===== src/rtl/button_conditioner.sv =====
// rtl/button_conditioner.sv - per-bit 2-FF sync, counter debounce, press/release pulses.
// Optional toggle_o flops built only when BUTTON_CONDITIONER_TOGGLE_EN is defined.
module button_conditioner #(
    parameter int width_p         = 3,
    parameter int stable_cycles_p = 60000
) (
    input  logic               clk_i,
    input  logic               reset_i,
    input  logic [width_p-1:0] button_i,
    output logic [width_p-1:0] state_o,
    output logic [width_p-1:0] press_o,
    output logic [width_p-1:0] release_o,
    output logic [width_p-1:0] toggle_o
);

    localparam int cnt_w_lp = $clog2(stable_cycles_p + 1);
    localparam logic [cnt_w_lp-1:0] cnt_last_lp = cnt_w_lp'(stable_cycles_p - 1);

    logic [width_p-1:0] s0;
    logic [width_p-1:0] s1;
    logic [cnt_w_lp-1:0] cnt [width_p];
    logic [width_p-1:0] state_r;
    logic [width_p-1:0] press_r;
    logic [width_p-1:0] release_r;
    logic [width_p-1:0] flip;

    // A channel flips on the last of stable_cycles_p consecutive disagreeing samples.
    always_comb begin
        flip = '0;
        for (int k = 0; k < width_p; k++) begin
            flip[k] = (s1[k] != state_r[k]) && (cnt[k] == cnt_last_lp);
        end
    end

    always_ff @(posedge clk_i) begin
        if (reset_i) begin
            s0        <= '0;
            s1        <= '0;
            state_r   <= '0;
            press_r   <= '0;
            release_r <= '0;
            for (int k = 0; k < width_p; k++) begin
                cnt[k] <= '0;
            end
        end else begin
            s0        <= button_i;
            s1        <= s0;
            state_r   <= state_r ^ flip;
            press_r   <= flip & s1;
            release_r <= flip & ~s1;
            for (int k = 0; k < width_p; k++) begin
                if (s1[k] == state_r[k] || flip[k]) begin
                    cnt[k] <= '0;
                end else begin
                    cnt[k] <= cnt[k] + 1'b1;
                end
            end
        end
    end

    assign state_o   = state_r;
    assign press_o   = press_r;
    assign release_o = release_r;

`ifdef BUTTON_CONDITIONER_TOGGLE_EN
    logic [width_p-1:0] toggle_r;

    // Inverts on the same edge that raises press_o, so both appear together.
    always_ff @(posedge clk_i) begin
        if (reset_i) begin
            toggle_r <= '0;
        end else begin
            toggle_r <= toggle_r ^ (flip & s1);
        end
    end

    assign toggle_o = toggle_r;
`else
    assign toggle_o = '0;
`endif

endmodule

===== config.mk =====
export PLATFORM = asap7
export DESIGN_NAME = button_conditioner
export DESIGN_NICKNAME = d
export VERILOG_FILES = /design/src/rtl/button_conditioner.sv
export SDC_FILE = /design/constraint.sdc
export NUM_CORES = 1
export LEC_CHECK = 0
export BUFFER_PORTS_ARGS = -buffer_cell BUFx3_ASAP7_75t_R
export CAP_MARGIN = 20
export CORE_MARGIN = 0.5
export CORE_UTILIZATION = 54
export CORNER = BC
export CTS_CLUSTER_SIZE = 10
export DETAILED_ROUTE_END_ITERATION = 12
export MAX_ROUTING_LAYER = M5
export PLACE_DENSITY = 0.77
export SYNTH_ARGS = -nofsm -noshare
export SYNTH_HDL_FRONTEND = slang
export SYNTH_SLANG_ARGS = --single-unit

===== constraint.sdc =====
# times in ps, capacitances in fF
create_clock -name clk_i -period 209 [get_ports clk_i]
set_input_delay 41.8 -clock clk_i [delete_from_list [all_inputs] [get_ports clk_i]]
set_output_delay 41.8 -clock clk_i [all_outputs]
set_load 10 [all_outputs]

After elaboration in Yosys (flattened, before gate mapping)

Memories as Yosys holds them, arrays and structs flattened.
Index checks and enable logic that the tools add are counted.
W data, S select, Z words.

Output and inout port bits: 12
Bits of input ports: 5
Register bits: 15
Bits in writable memories: 48
Memories: 1

Memory list:

| memory | depth | bits a word | rd ports | clocked after Yosys merged registers in | write ports | RTL line | RTL |
|---|---|---|---|---|---|---|---|
| cnt    | 3     | 16          | 3        | 0                                       | 3           | 21       | `logic [cnt_w_lp-1:0] cnt [width_p];` |

Equality and inequality tests: 9
$add $sub $neg: 3
Bitwise gates (word level): 10
Reduce and logical (&&, ||, !) cells: 6
Muxes and demuxes: 26

Operator list:

| kind                    | count |
|---|---|
| $mux W16                | 6 |
| $add A16 B1 Y16 const B | 3 |
| $eq A16 B16 Y1 const B  | 3 |
| $mux W1                 | 20 |
| $and A3 B3 Y3           | 2 |
| $or A1 B1 Y1            | 6 |
| $eq A1 B1 Y1            | 3 |
| $logic_and A1 B1 Y1     | 3 |
| $logic_or A1 B1 Y1      | 3 |
| $ne A1 B1 Y1            | 3 |
| $not A3 Y3              | 1 |
| $xor A3 B3 Y3           | 1 |

Logic depth before layout (Yosys ltp)

Gate-level depths: netlist (run 1).
An unclocked memory read counts as a cell.

Word-level depth: 9
Depth in mapped cells: 6
Mapped depth without buffers: 4

Worst setup path after synthesis (run 1)

Ideal clock, no wire load.

Path type: flip-flop to flip-flop
Start: memory cnt[1][0] in the netlist's numbering
End: memory cnt[1][12] in the netlist's numbering
Slack: -1.5 ps
Period minus slack after synthesis: 210.5 ps
Cell stages (with the launch flop): 6
Setup time: 15.4 ps
Arrival: 195.2 ps
Data required time: 193.6 ps
Path through: DFFHQNx1 -> OR5x2 -> OR5x2 -> BUFx6f -> OAI21x1 -> AND4x2

RTL lines:

| item        | RTL line |
|---|---|
| from (decl) | 21 |

==> results of run 1 <==
report_power, final:
part / internal [uW] / switching, uW / total [uW]
Combinational: 8.17 / 12.4 / 20.6
Clock: 114 / 165 / 278
Sequential: 453 / 1.75 / 455
Total: 575 / 179 / 754
sequential cells by signal, summed over array words and instances (netlist names):
name and count:
state_o 3, press_o 3, release_o 3, s1 3, cnt 48, s0 3
path summary, 6_finish.rpt:
check | endpoint | cells past startpoint | from | slack (ps)
worst min-delay path | state_o[2] | 2 | reset_i | 6
worst max-delay path | cnt[1][9] | 4 | cnt[1][4] | 8
worst max register to register | cnt[1][9] | 4 | cnt[1][4] | 8
worst min register to register | s1[0] | 1 | s0[0] | 31
synth_stat cells, types with 7 or more instances:
master / instances
AND4x1_ASAP7_75t_R: 9
DFFHQNx1_ASAP7_75t_R: 63
OR3x1_ASAP7_75t_R: 19
NAND2x1_ASAP7_75t_R: 17
OAI21x1_ASAP7_75t_R: 19
XOR2x2_ASAP7_75t_R: 7
OR2x2_ASAP7_75t_R: 8
BUFx2_ASAP7_75t_R: 10
OR5x1_ASAP7_75t_R: 8
AND3x1_ASAP7_75t_R: 29
INVx1_ASAP7_75t_R: 30
OR4x1_ASAP7_75t_R: 16
AND2x2_ASAP7_75t_R: 13
per-layer routing:
metal | wire [um] | part of all wire (%)
M7 | 0 | 0
M6 | 0 | 0
M5 | 15 | 2.6
M4 | 32 | 5.5
M3 | 280 | 48
M2 | 255 | 44
final cells by class:
type | count | area (um2) | area share (%)
clock buffers | 14 | 1.20 | 2.62
flip-flops and latches | 63 | 18.4 | 40.2
repair buffers | 29 | 2.54 | 5.55
clock inverters | 2 | 0.146 | 0.319
well taps | 64 | 1.87 | 4.09
tie cells | 3 | 0.131 | 0.287
multi-input cells | 189 | 20.1 | 44.0
inverters | 30 | 1.31 | 2.87
cell families after synthesis:
kind of cell              after synthesis
AOI/OAI and AO/OA                      32
xor gates and xnor gates               13
buffers and inverters                  43
DFF                                    63
other                                   1
and+or+nand+nor                       144
worst max-delay path, stage by stage, from the launching register on:
cell and delay, ps:
DFFHQNx1_ASAP7_75t_R 45, OR5x2_ASAP7_75t_R 40, OR5x2_ASAP7_75t_R 61, XNOR2x2_ASAP7_75t_R 28
AND3x1_ASAP7_75t_R 17
metrics by stage:
stage               instance area, um2  hold slack, ps
floorplan                         41.0            32.8
global placement                  44.3            32.8
detailed placement                44.3            33.2
CTS                               45.7            4.91
global route                      45.7            2.64
finish                            45.7            5.51
==> reports/results.env, run 1 <==
LAYOUT.CORE_UTILIZATION_PCT=61.2
ARITHMETIC_CELL_SHARE_OF_THE_SYNTHESIZED_AREA_COUNTING_FULL_ADDERS_HALF_ADDERS_AND_MAJORITY_GATES_PCT=0
SYN-INSTANCE-COUNT=296
IR_DROP_uV=4160
LAYOUT_CELL_SHARE_WITH_DRIVE_STRENGTH_BEYOND_1_PCT=32.4
GRT_SETUP_UNREPAIRED='no'
M3_TRACK_UTILIZATION_FROM_GLOBAL_ROUTING_PCT=15.2
SHARE_OF_THE_SYNTHESIZED_AREA_IN_COMPOUND_GATES_AO_OA_AOI_OAI_PCT=10.0
CTS.SINK_COUNT=63
SYN_AVG_CELL_AREA_UM2=0.138
CTSHTREEMAXLEVEL=3
WORST_SKEW_PAIR.LATE_LATENCY_PS=45
VIAS_PER_CELL=6.56
POST_DETAILED_ROUTING_WIRE_LENGTH_UM=584
CLASS_OF_THE_WORST_HOLD_PATH='input pin to register'
POWER.LEAKAGE_uW=0.0287
HPWLAFTERDP_UM=425
ASYNC_S_R_FF_SHARE_SYNTH_PCT=0
TIMING.CRITICAL_PATH.REQUIRED_PS=246
CRITPATHLAUNCHTYPE='register'
DETAILROUTE.VIA_COUNT=2586
YOSYSTOPAREACELLSHARE_PCT=44.9
POSTCTSRESIZEDCELLS=0
CLOCK_TREE_FROM_TRITONCTS='done'
CLK_PIN_SLEW_WORST_PATHS_PS=23
DETAIL-ROUTE-ANTENNA-NETS=0
DRV.MAX_CAP_VIOLATION_COUNT=0
N_FILL_CELL=408
TIMING.FINAL.SETUP_VIOLATIONS=0
TIMING.FMAX_MHz=4980
DIE_W_UM=9.71
TIMING.FINAL.CRIT_PERIOD_PS=201
ANTENNA_CELLS_INSERTED=0
GRT_PASS1_VIAS=2492
FINAL.SETUP_SKEW_PS=4.15
PLACEMENT.IO_BUFFERS=13
YS_TYPES=31
INITIAL_UTILIZATION_PCT=54.8
GRT_PASS1_WL_UM=1030
SYNTH_WARNINGS=1
MOSTFREQUENTLAYOUTCELL='DFFHQNx1_ASAP7_75t_R'
ROW_COUNT=32
CLK_PATH_BUF_DEPTH=2
CRIT_PATH_MAX_FANOUT=14
TIMING_HOLD_VIOLATIONS_FINAL=0
GRT-OVFL-TOTAL=0
DIEAREA_UM2=94.2
SYNTH_SIMPLE_GATE_AREA_SHARE_PCT=34.0
CTSROOTBUFFERMASTER='BUFx2_ASAP7_75t_R'
POST_SYNTH_XOR_AREA_FRACTION_PCT=5.09
SETUP.WORST_PATH.CLASS='register to register'
DETAILEDROUTE.FIRSTITERATIONVIOLATIONS=111
ROUTE.DETAILED.DRC=0
CTS-BUFFERS-INSERTED=9
FINISH.CELL_COUNT_WITHOUT_FILLERS=394
DETAILEDPLACE.WORSTSLACK_PS=6.33
WORST_SETUP_PATH_END_KIND='register'
COMBINED_GLOBAL_ROUTE_UTILIZATION_OF_ALL_METAL_LAYERS_PCT=10.7
DRT_PRE_ANTENNA_ITERS=4
IOS=17
FLOW.AREA_GROWTH_FROM_SYNTHESIS_PCT=11.6
RESULT_OF_THE_RUN='finished, final reports clean'
GRT.BUSIEST_LAYER='M2'
WL_PER_CELL_UM=1.48
SETUP_TOTAL_NEGATIVE_SLACK_PS=0
M4_USE_GR_PCT=2.58
SYNTH.FF_LATCH_COUNT=63
LAYOUT_COMMON_CELLS='DFFHQNx1_ASAP7_75t_R, INVx1_ASAP7_75t_R, AND3x1_ASAP7_75t_R, BUFx3_ASAP7_75t_R'
POWER.DENSITY_CELL_AREA_mW_PER_MM2=16500
DOMINANT_COMBINATIONAL_CELL_FAMILY_BY_AREA_AFTER_SYNTHESIS='simple AND/OR/NAND/NOR gates'
YS_TOP_CELLS_BY_AREA='DFFHQNx1_ASAP7_75t_R, AND3x1_ASAP7_75t_R, OAI21x1_ASAP7_75t_R'
PLACE.DETAILED.INSTANCES=378
ROUTABILITYCONGESTION=0.569
TIMING.SLEW.HEADROOM_PCT=77.7
TIGHTEST_SLEW_PS=71.5
CORE_OUTLINE_AREA_UM2=74.6
GRT_MAX_DEGREE=17
CTS_SETUP_BUFFERS=0
FLIP_FLOP_CELL_WITH_THE_HIGHEST_COUNT_AFTER_SYNTHESIS='DFFHQNx1_ASAP7_75t_R'
DRV_SLEW=0
TIMING.CRITICAL_PATH.ARRIVAL_PS=238
FINAL_NET_COUNT=330
GROUTE.LAYER.M2.USAGE_PCT=19.3
FINALPOWER_uW=754
FINAL_MIN_PERIOD_OVER_CLOCK_PERIOD_PCT=96.2
SYN-CELL-AREA_UM2=40.9
DIE_H_UM=9.71
FINAL.SETUP.WORST_SLACK_PS=8.03
PROPORTION_OF_SYNTHESIZED_CHIP_AREA_IN_SEQUENTIAL_CELLS_PCT=44.9
QUANTITY_OF_HOLD_FIXING_BUFFERS_ADDED_AFTER_CTS=0
NETLIST.TOP_CELL.BY_AREA='DFFHQNx1_ASAP7_75t_R'
(Power assumes the default switching activity.)
==> run 2, diff against run 1 <==
Settings changed: HOLD_SLACK_MARGIN set to 10.0.
==> run 2 against run 1 <==
Against the previous run: cell count grew 1.0%; die area stayed put; clock power about the same; worst setup slack improved by 0.059 ps; clock skew hardly changed; non-clock buffer count increased by 4; critical path depth unchanged; register-to-register slack about the same; sequential power about the same; cell area rose by 0.64%; global-route usage about the same; count of clock-buffer cells in the layout stayed put.
==> reports/results.env, run 2 (synthesis results as in run 1) <==
CRITPATHSLOWESTCELL='OR5x2_ASAP7_75t_R'
GRT_MAX_DEGREE=17
LAYOUT.CELL_AREA.NON_FILLER_UM2=46.0
LARGEST_REG_FLOPS=48
TIMING.CRITICAL_PATH.REQUIRED_PS=246
VIAS_PER_CELL=6.55
WORST_PATH_LARGEST_CELL_DELAY_PS=61
CRITICAL_PATH.ENDPOINT='cnt[1][9]'
ROUTE.DETAILED.DRC=0
CLOCK_TREE_FROM_TRITONCTS='done'
TIMING_HOLD_VIOLATIONS_FINAL=0
ANTENNA_CELLS_INSERTED=0
WL_PER_CELL_UM=1.47
TIMING.REG2REG.WORST_PATH_DEPTH=4
FLOW.AREA_GROWTH_FROM_SYNTHESIS_PCT=12.3
ROUTABILITYCONGESTION=0.569
CTS_SETUP_BUFFERS=0
CTSROOTBUFFERMASTER='BUFx2_ASAP7_75t_R'
CRIT-REG2REG-CAPTURE='cnt[1][9]'
CRITICAL_PATH.REG2REG.STARTPOINT='cnt[1][3]'
CPMOSTUSEDCELL='OR5x2_ASAP7_75t_R'
HPWLAFTERDP_UM=425
FINAL_NET_COUNT=334
LAYOUT_COMMON_CELLS='DFFHQNx1_ASAP7_75t_R, INVx1_ASAP7_75t_R, AND3x1_ASAP7_75t_R, BUFx3_ASAP7_75t_R'
GRT_PASS1_VIAS=2508
DIE_W_UM=9.71
POWER.DENSITY_CELL_AREA_mW_PER_MM2=16400
DETAILEDROUTE.FIRSTITERATIONVIOLATIONS=92
MOST_FLOP_HEAVY_REGISTER='cnt'
TIGHTEST_SLEW_PS=71.1
CP_NUM_BUF_INV=0
COMBINED_GLOBAL_ROUTE_UTILIZATION_OF_ALL_METAL_LAYERS_PCT=10.7
TIMING.FMAX_MHz=4980
LAYOUT.CORE_UTILIZATION_PCT=61.6
PATH_DEPTH=4
CLASS_OF_THE_WORST_HOLD_PATH='input pin to register'
TIMING.SLEW.HEADROOM_PCT=77.8
IR_DROP_uV=4140
CRITPATHLAUNCHTYPE='register'
DETAIL-ROUTE-ANTENNA-NETS=0
INITIAL_UTILIZATION_PCT=54.8
TIMING.CRITICAL_PATH.FROM='cnt[1][3]'
SETUP_TOTAL_NEGATIVE_SLACK_PS=0
POST_DETAILED_ROUTING_WIRE_LENGTH_UM=587
IOS=17
CLK_PIN_SLEW_WORST_PATHS_PS=23
GRT_SETUP_UNREPAIRED='no'
WORST_SKEW_PAIR.LATE_LATENCY_PS=45
CTS-BUFFERS-INSERTED=9
DRV.MAX_CAP_VIOLATION_COUNT=0
DETAILROUTE.VIA_COUNT=2607
DRV_SLEW=0
PLACEDINSTANCEAREA_UM2=44.3
TIMING.CRITICAL_PATH.ARRIVAL_PS=238
WORSTPATHCELLLIST='OR5x2 -> OR5x2 -> XNOR2x2 -> AND3x1'
FINAL_MIN_PERIOD_OVER_CLOCK_PERIOD_PCT=96.1
MOSTFREQUENTLAYOUTCELL='DFFHQNx1_ASAP7_75t_R'
CLK_PATH_BUF_DEPTH=2
DIE_H_UM=9.71
WORST_SETUP_PATH_END_KIND='register'
ROW_COUNT=32
CTSHTREEMAXLEVEL=3
DIEAREA_UM2=94.2
FINAL.SETUP_SKEW_PS=4.14
POSTCTSRESIZEDCELLS=0
CTS.SINK_COUNT=63
GRT-OVFL-TOTAL=0
CRIT_PATH_MAX_FANOUT=14
TIMING.FINAL.CRIT_PERIOD_PS=201
CORE_OUTLINE_AREA_UM2=74.6
PATH_DELAY_FAMILY='simple AND/OR/NAND/NOR gates'
FINALPOWER_uW=756
SETUP.WORST_PATH.CLASS='register to register'
DRT_PRE_ANTENNA_ITERS=4
GRT_PASS1_WL_UM=1040
RESULT_OF_THE_RUN='finished, final reports clean'
R2R_SETUP_SLACK_PS=8
PLACEMENT.IO_BUFFERS=13
LAYOUT_CELL_SHARE_WITH_DRIVE_STRENGTH_BEYOND_1_PCT=33.2
TIMING.FINAL.SETUP_VIOLATIONS=0
POWER.LEAKAGE_uW=0.0289
-- run 2: cell types whose count changed in the layout (fill, tap and decap cells not counted) --
| cell | delta |
|---|---|
| BUFx2_ASAP7_75t_R | +4 |
-- run 2: metal layers --
layer / track usage (%) / wire length (um)
M2: 19.3 / 256
M3: 15.5 / 283
M4: 2.58 / 31
M5: 3.34 / 16
M6: - / 0
M7: - / 0
-- run 2: final cells by class --
| cell class | instances | area, um2 |
|---|---|---|
| fillers | 409 | 28.7 |
| multi-input cells | 189 | 20.1 |
| flip-flops and latches | 63 | 18.4 |
| repair buffers | 33 | 2.83 |
| well taps | 64 | 1.87 |
| inverters | 30 | 1.31 |
| clock buffers | 14 | 1.20 |
| clock inverters | 2 | 0.146 |
| tie cells | 3 | 0.131 |
-- run 2: worst min-delay path by stage --
stage          cells after the start    endpoint        start  slack (ps)
2_1_floorplan                      1       s1[0]        s0[0]          33
3_3_place_gp                       1       s1[2]        s0[2]          33
3_5_place_dp                       1       s1[1]        s0[1]          33
4_1_cts                            3  state_o[2]      reset_i          17
5_1_grt                            3       s0[0]  button_i[0]          15
6_report                           3  state_o[2]      reset_i          17
-- run 2: report_power, final --
| group | internal [uW] | switching [uW] | leakage, uW |
|---|---|---|---|
| clock network | 114 | 165 | 0.000881 |
| registers | 453 | 1.74 | 0.0104 |
| logic | 9.40 | 12.9 | 0.0176 |
-- run 2: per-stage QoR --
step	worst slack [ps]	hold slack, ps	instances
after floorplan	0.885	32.8	298
after global placement	8.11	32.8	378
after detailed placement	6.33	33.2	378
after CTS	8.21	17.1	398
after global routing	3.27	14.7	398
final	8.09	17.5	398
-- run 2: timing repair --
| item | 4_1_cts | 5_1_grt |
|---|---|---|
| setup endpoints to repair | 0 | 0 |
| endpoints found under the hold margin | 7 | 0 |
| hold buffers | 4 | 0 |
-- run 2: worst min-delay path: stages --
cell and delay [ps]:
BUFx2_ASAP7_75t_R 10, BUFx3_ASAP7_75t_R 16, AOI21x1_ASAP7_75t_R 7
==> run 3, diff against run 2 <==
Settings changed: MAX_ROUTING_LAYER M5 to not set.
==> run 3 against run 2 <==
Against the previous run: critical path depth stayed put; critical endpoint unchanged; global-route usage is 2.6 points lower; largest cell class unchanged; clock power is 41% higher; core utilization is 0.84 points higher; cell count stayed put; wire length is 1.2% higher; first-iteration DRC count is 8.7% higher; sequential cell count stayed put.
==> reports/results.env, run 3 (synthesis results as in run 1) <==
RESULT_OF_THE_RUN='finished, final reports clean'
CLOCK_TREE_FROM_TRITONCTS='done'
DETAILROUTE.VIA_COUNT=2630
LAYOUT.CELL_AREA.NON_FILLER_UM2=46.6
TIMING.FINAL.CRIT_PERIOD_PS=203
FLOW.AREA_GROWTH_FROM_SYNTHESIS_PCT=13.8
FIN_HOLD_WS_PS=17.9
DIE_W_UM=9.71
WORST_SKEW_PAIR.LATE_LATENCY_PS=45
WORSTPATHCELLLIST='OR5x2 -> OR5x2 -> XNOR2x2 -> AND3x1'
CLK_PIN_SLEW_WORST_PATHS_PS=23
COMBINED_GLOBAL_ROUTE_UTILIZATION_OF_ALL_METAL_LAYERS_PCT=8.13
TIMING_HOLD_VIOLATIONS_FINAL=0
DIEAREA_UM2=94.2
VIAS_PER_CELL=6.61
TIMING.FINAL.SETUP_VIOLATIONS=0
DRV.MAX_CAP_VIOLATION_COUNT=0
SETUP_TOTAL_NEGATIVE_SLACK_PS=0
SETUP.WORST_PATH.CLASS='register to register'
LAYOUT_CELL_SHARE_WITH_DRIVE_STRENGTH_BEYOND_1_PCT=33.2
FINAL_MIN_PERIOD_OVER_CLOCK_PERIOD_PCT=97.3
WL_PER_CELL_UM=1.49
CTSROOTBUFFERMASTER='BUFx2_ASAP7_75t_R'
CRITPATHSLOWESTCELL='OR5x2_ASAP7_75t_R'
GRT_MAX_DEGREE=17
TIMING.FMAX_MHz=4920
HPWLAFTERDP_UM=422
TIMING.CRITICAL_PATH.REQUIRED_PS=245
GRT_PASS1_VIAS=2482
N_FILL_CELL=386
IR_DROP_uV=4460
ROUTABILITYCONGESTION=0.534
DRT_PRE_ANTENNA_ITERS=2
CLK_PATH_BUF_DEPTH=2
LARGEST_REG_FLOPS=48
DRV_SLEW=0
FINAL_NET_COUNT=334
PLACEMENT.IO_BUFFERS=13
GRT_PASS1_WL_UM=1020
ANTENNA_CELLS_INSERTED=0
IOS=17
CTS.SINK_COUNT=63
DIE_H_UM=9.71
PLACEDINSTANCEAREA_UM2=44.3
INITIAL_UTILIZATION_PCT=54.8
DETAILEDROUTE.FIRSTITERATIONVIOLATIONS=100
CORE_OUTLINE_AREA_UM2=74.6
TIMING.CRITICAL_PATH.ARRIVAL_PS=239
POWER.LEAKAGE_uW=0.0296
TIGHTEST_SLEW_PS=71.0
CPMOSTUSEDCELL='OR5x2_ASAP7_75t_R'
CTSHTREEMAXLEVEL=3
MOST_FLOP_HEAVY_REGISTER='cnt'
ROUTE.DETAILED.DRC=0
CRIT_PATH_MAX_FANOUT=14
GRT-OVFL-TOTAL=0
ROW_COUNT=32
MOSTFREQUENTLAYOUTCELL='DFFHQNx1_ASAP7_75t_R'
DETAIL-ROUTE-ANTENNA-NETS=0
LAYOUT_COMMON_CELLS='DFFHQNx1_ASAP7_75t_R, INVx1_ASAP7_75t_R, AND3x1_ASAP7_75t_R, BUFx3_ASAP7_75t_R'
POWER.DENSITY_CELL_AREA_mW_PER_MM2=18700
WORST_SETUP_PATH_END_KIND='register'
CLASS_OF_THE_WORST_HOLD_PATH='input pin to register'
CRITPATHLAUNCHTYPE='register'
FINAL.SETUP_SKEW_PS=3.35
CTS-BUFFERS-INSERTED=9
WORST_PATH_LARGEST_CELL_DELAY_PS=61
POST_DETAILED_ROUTING_WIRE_LENGTH_UM=594
GRT_SETUP_UNREPAIRED='no'
POSTCTSRESIZEDCELLS=0
TIMING.SLEW.HEADROOM_PCT=77.8
run 3: changes by cell type in the layout (fill, tap and decap cells not counted):
| cell | previous run | this run |
|---|---|---|
| BUFx12_ASAP7_75t_R | 0 | 5 |
| BUFx4f_ASAP7_75t_R | 4 | 0 |
| INVx3_ASAP7_75t_R | 2 | 0 |
| BUFx2_ASAP7_75t_R | 14 | 15 |
run 3: final timing paths:
check	slack, ps	to	start	cells past startpoint
hold reg to reg	31	s1[1]	s0[1]	1
hold / removal	18	state_o[2]	reset_i	3
setup reg to reg	6	cnt[1][9]	cnt[1][3]	4
setup / recovery	6	cnt[1][9]	cnt[1][3]	4
run 3: layer usage:
metal / vias up / GRT usage (%) / routed length [um]
M7: - / 0 / 0
M6: 0 / 0 / 0
M5: 0 / 3.25 / 17
M4: 20 / 2.24 / 30
M3: 85 / 15.5 / 288
M2: 1427 / 18.8 / 258
M1: 1098 / - / -
run 3: area by class of cell:
class / count / area [um2] / share of cell area [%]
Clock buffer: 16 / 1.97 / 4.22
Inverter: 30 / 1.31 / 2.82
Multi-Input combinational cell: 189 / 20.1 / 43.1
Sequential cell: 63 / 18.4 / 39.5
Tap cell: 64 / 1.87 / 4.01
Tie cell: 3 / 0.131 / 0.282
Timing Repair Buffer: 33 / 2.83 / 6.07
run 3: where the power goes:
| part | switching (uW) | internal (uW) | total (uW) |
|---|---|---|---|
| logic | 12.9 | 9.40 | 22.3 |
| clock network | 164 | 230 | 393 |
| registers | 1.74 | 453 | 455 |
run 3: critical path: cells and delay by family, from the launching register on:
family,cells,cell delay [ps]
xor gates and xnor gates,1,28
DFF,1,45
and+or+nand+nor,3,121
run 3: per-stage QoR:
step | setup slack (ps) | std cells | util (%) | power, uW
floorplan | 0.885 | 298 | - | 491
global placement | 8.11 | 378 | 59.4 | 494
detailed placement | 6.12 | 378 | 59.4 | 494
CTS | 7.10 | 398 | 62.4 | 872
global route | 2.33 | 398 | 62.4 | 887
finish | 5.72 | 398 | 62.4 | 870
run 3: what timing repair did:
item / 4_1_cts / 5_1_grt
setup buffers: 0 / 0
hold buffers: 4 / 0
hold endpoints to repair: 7 / 0
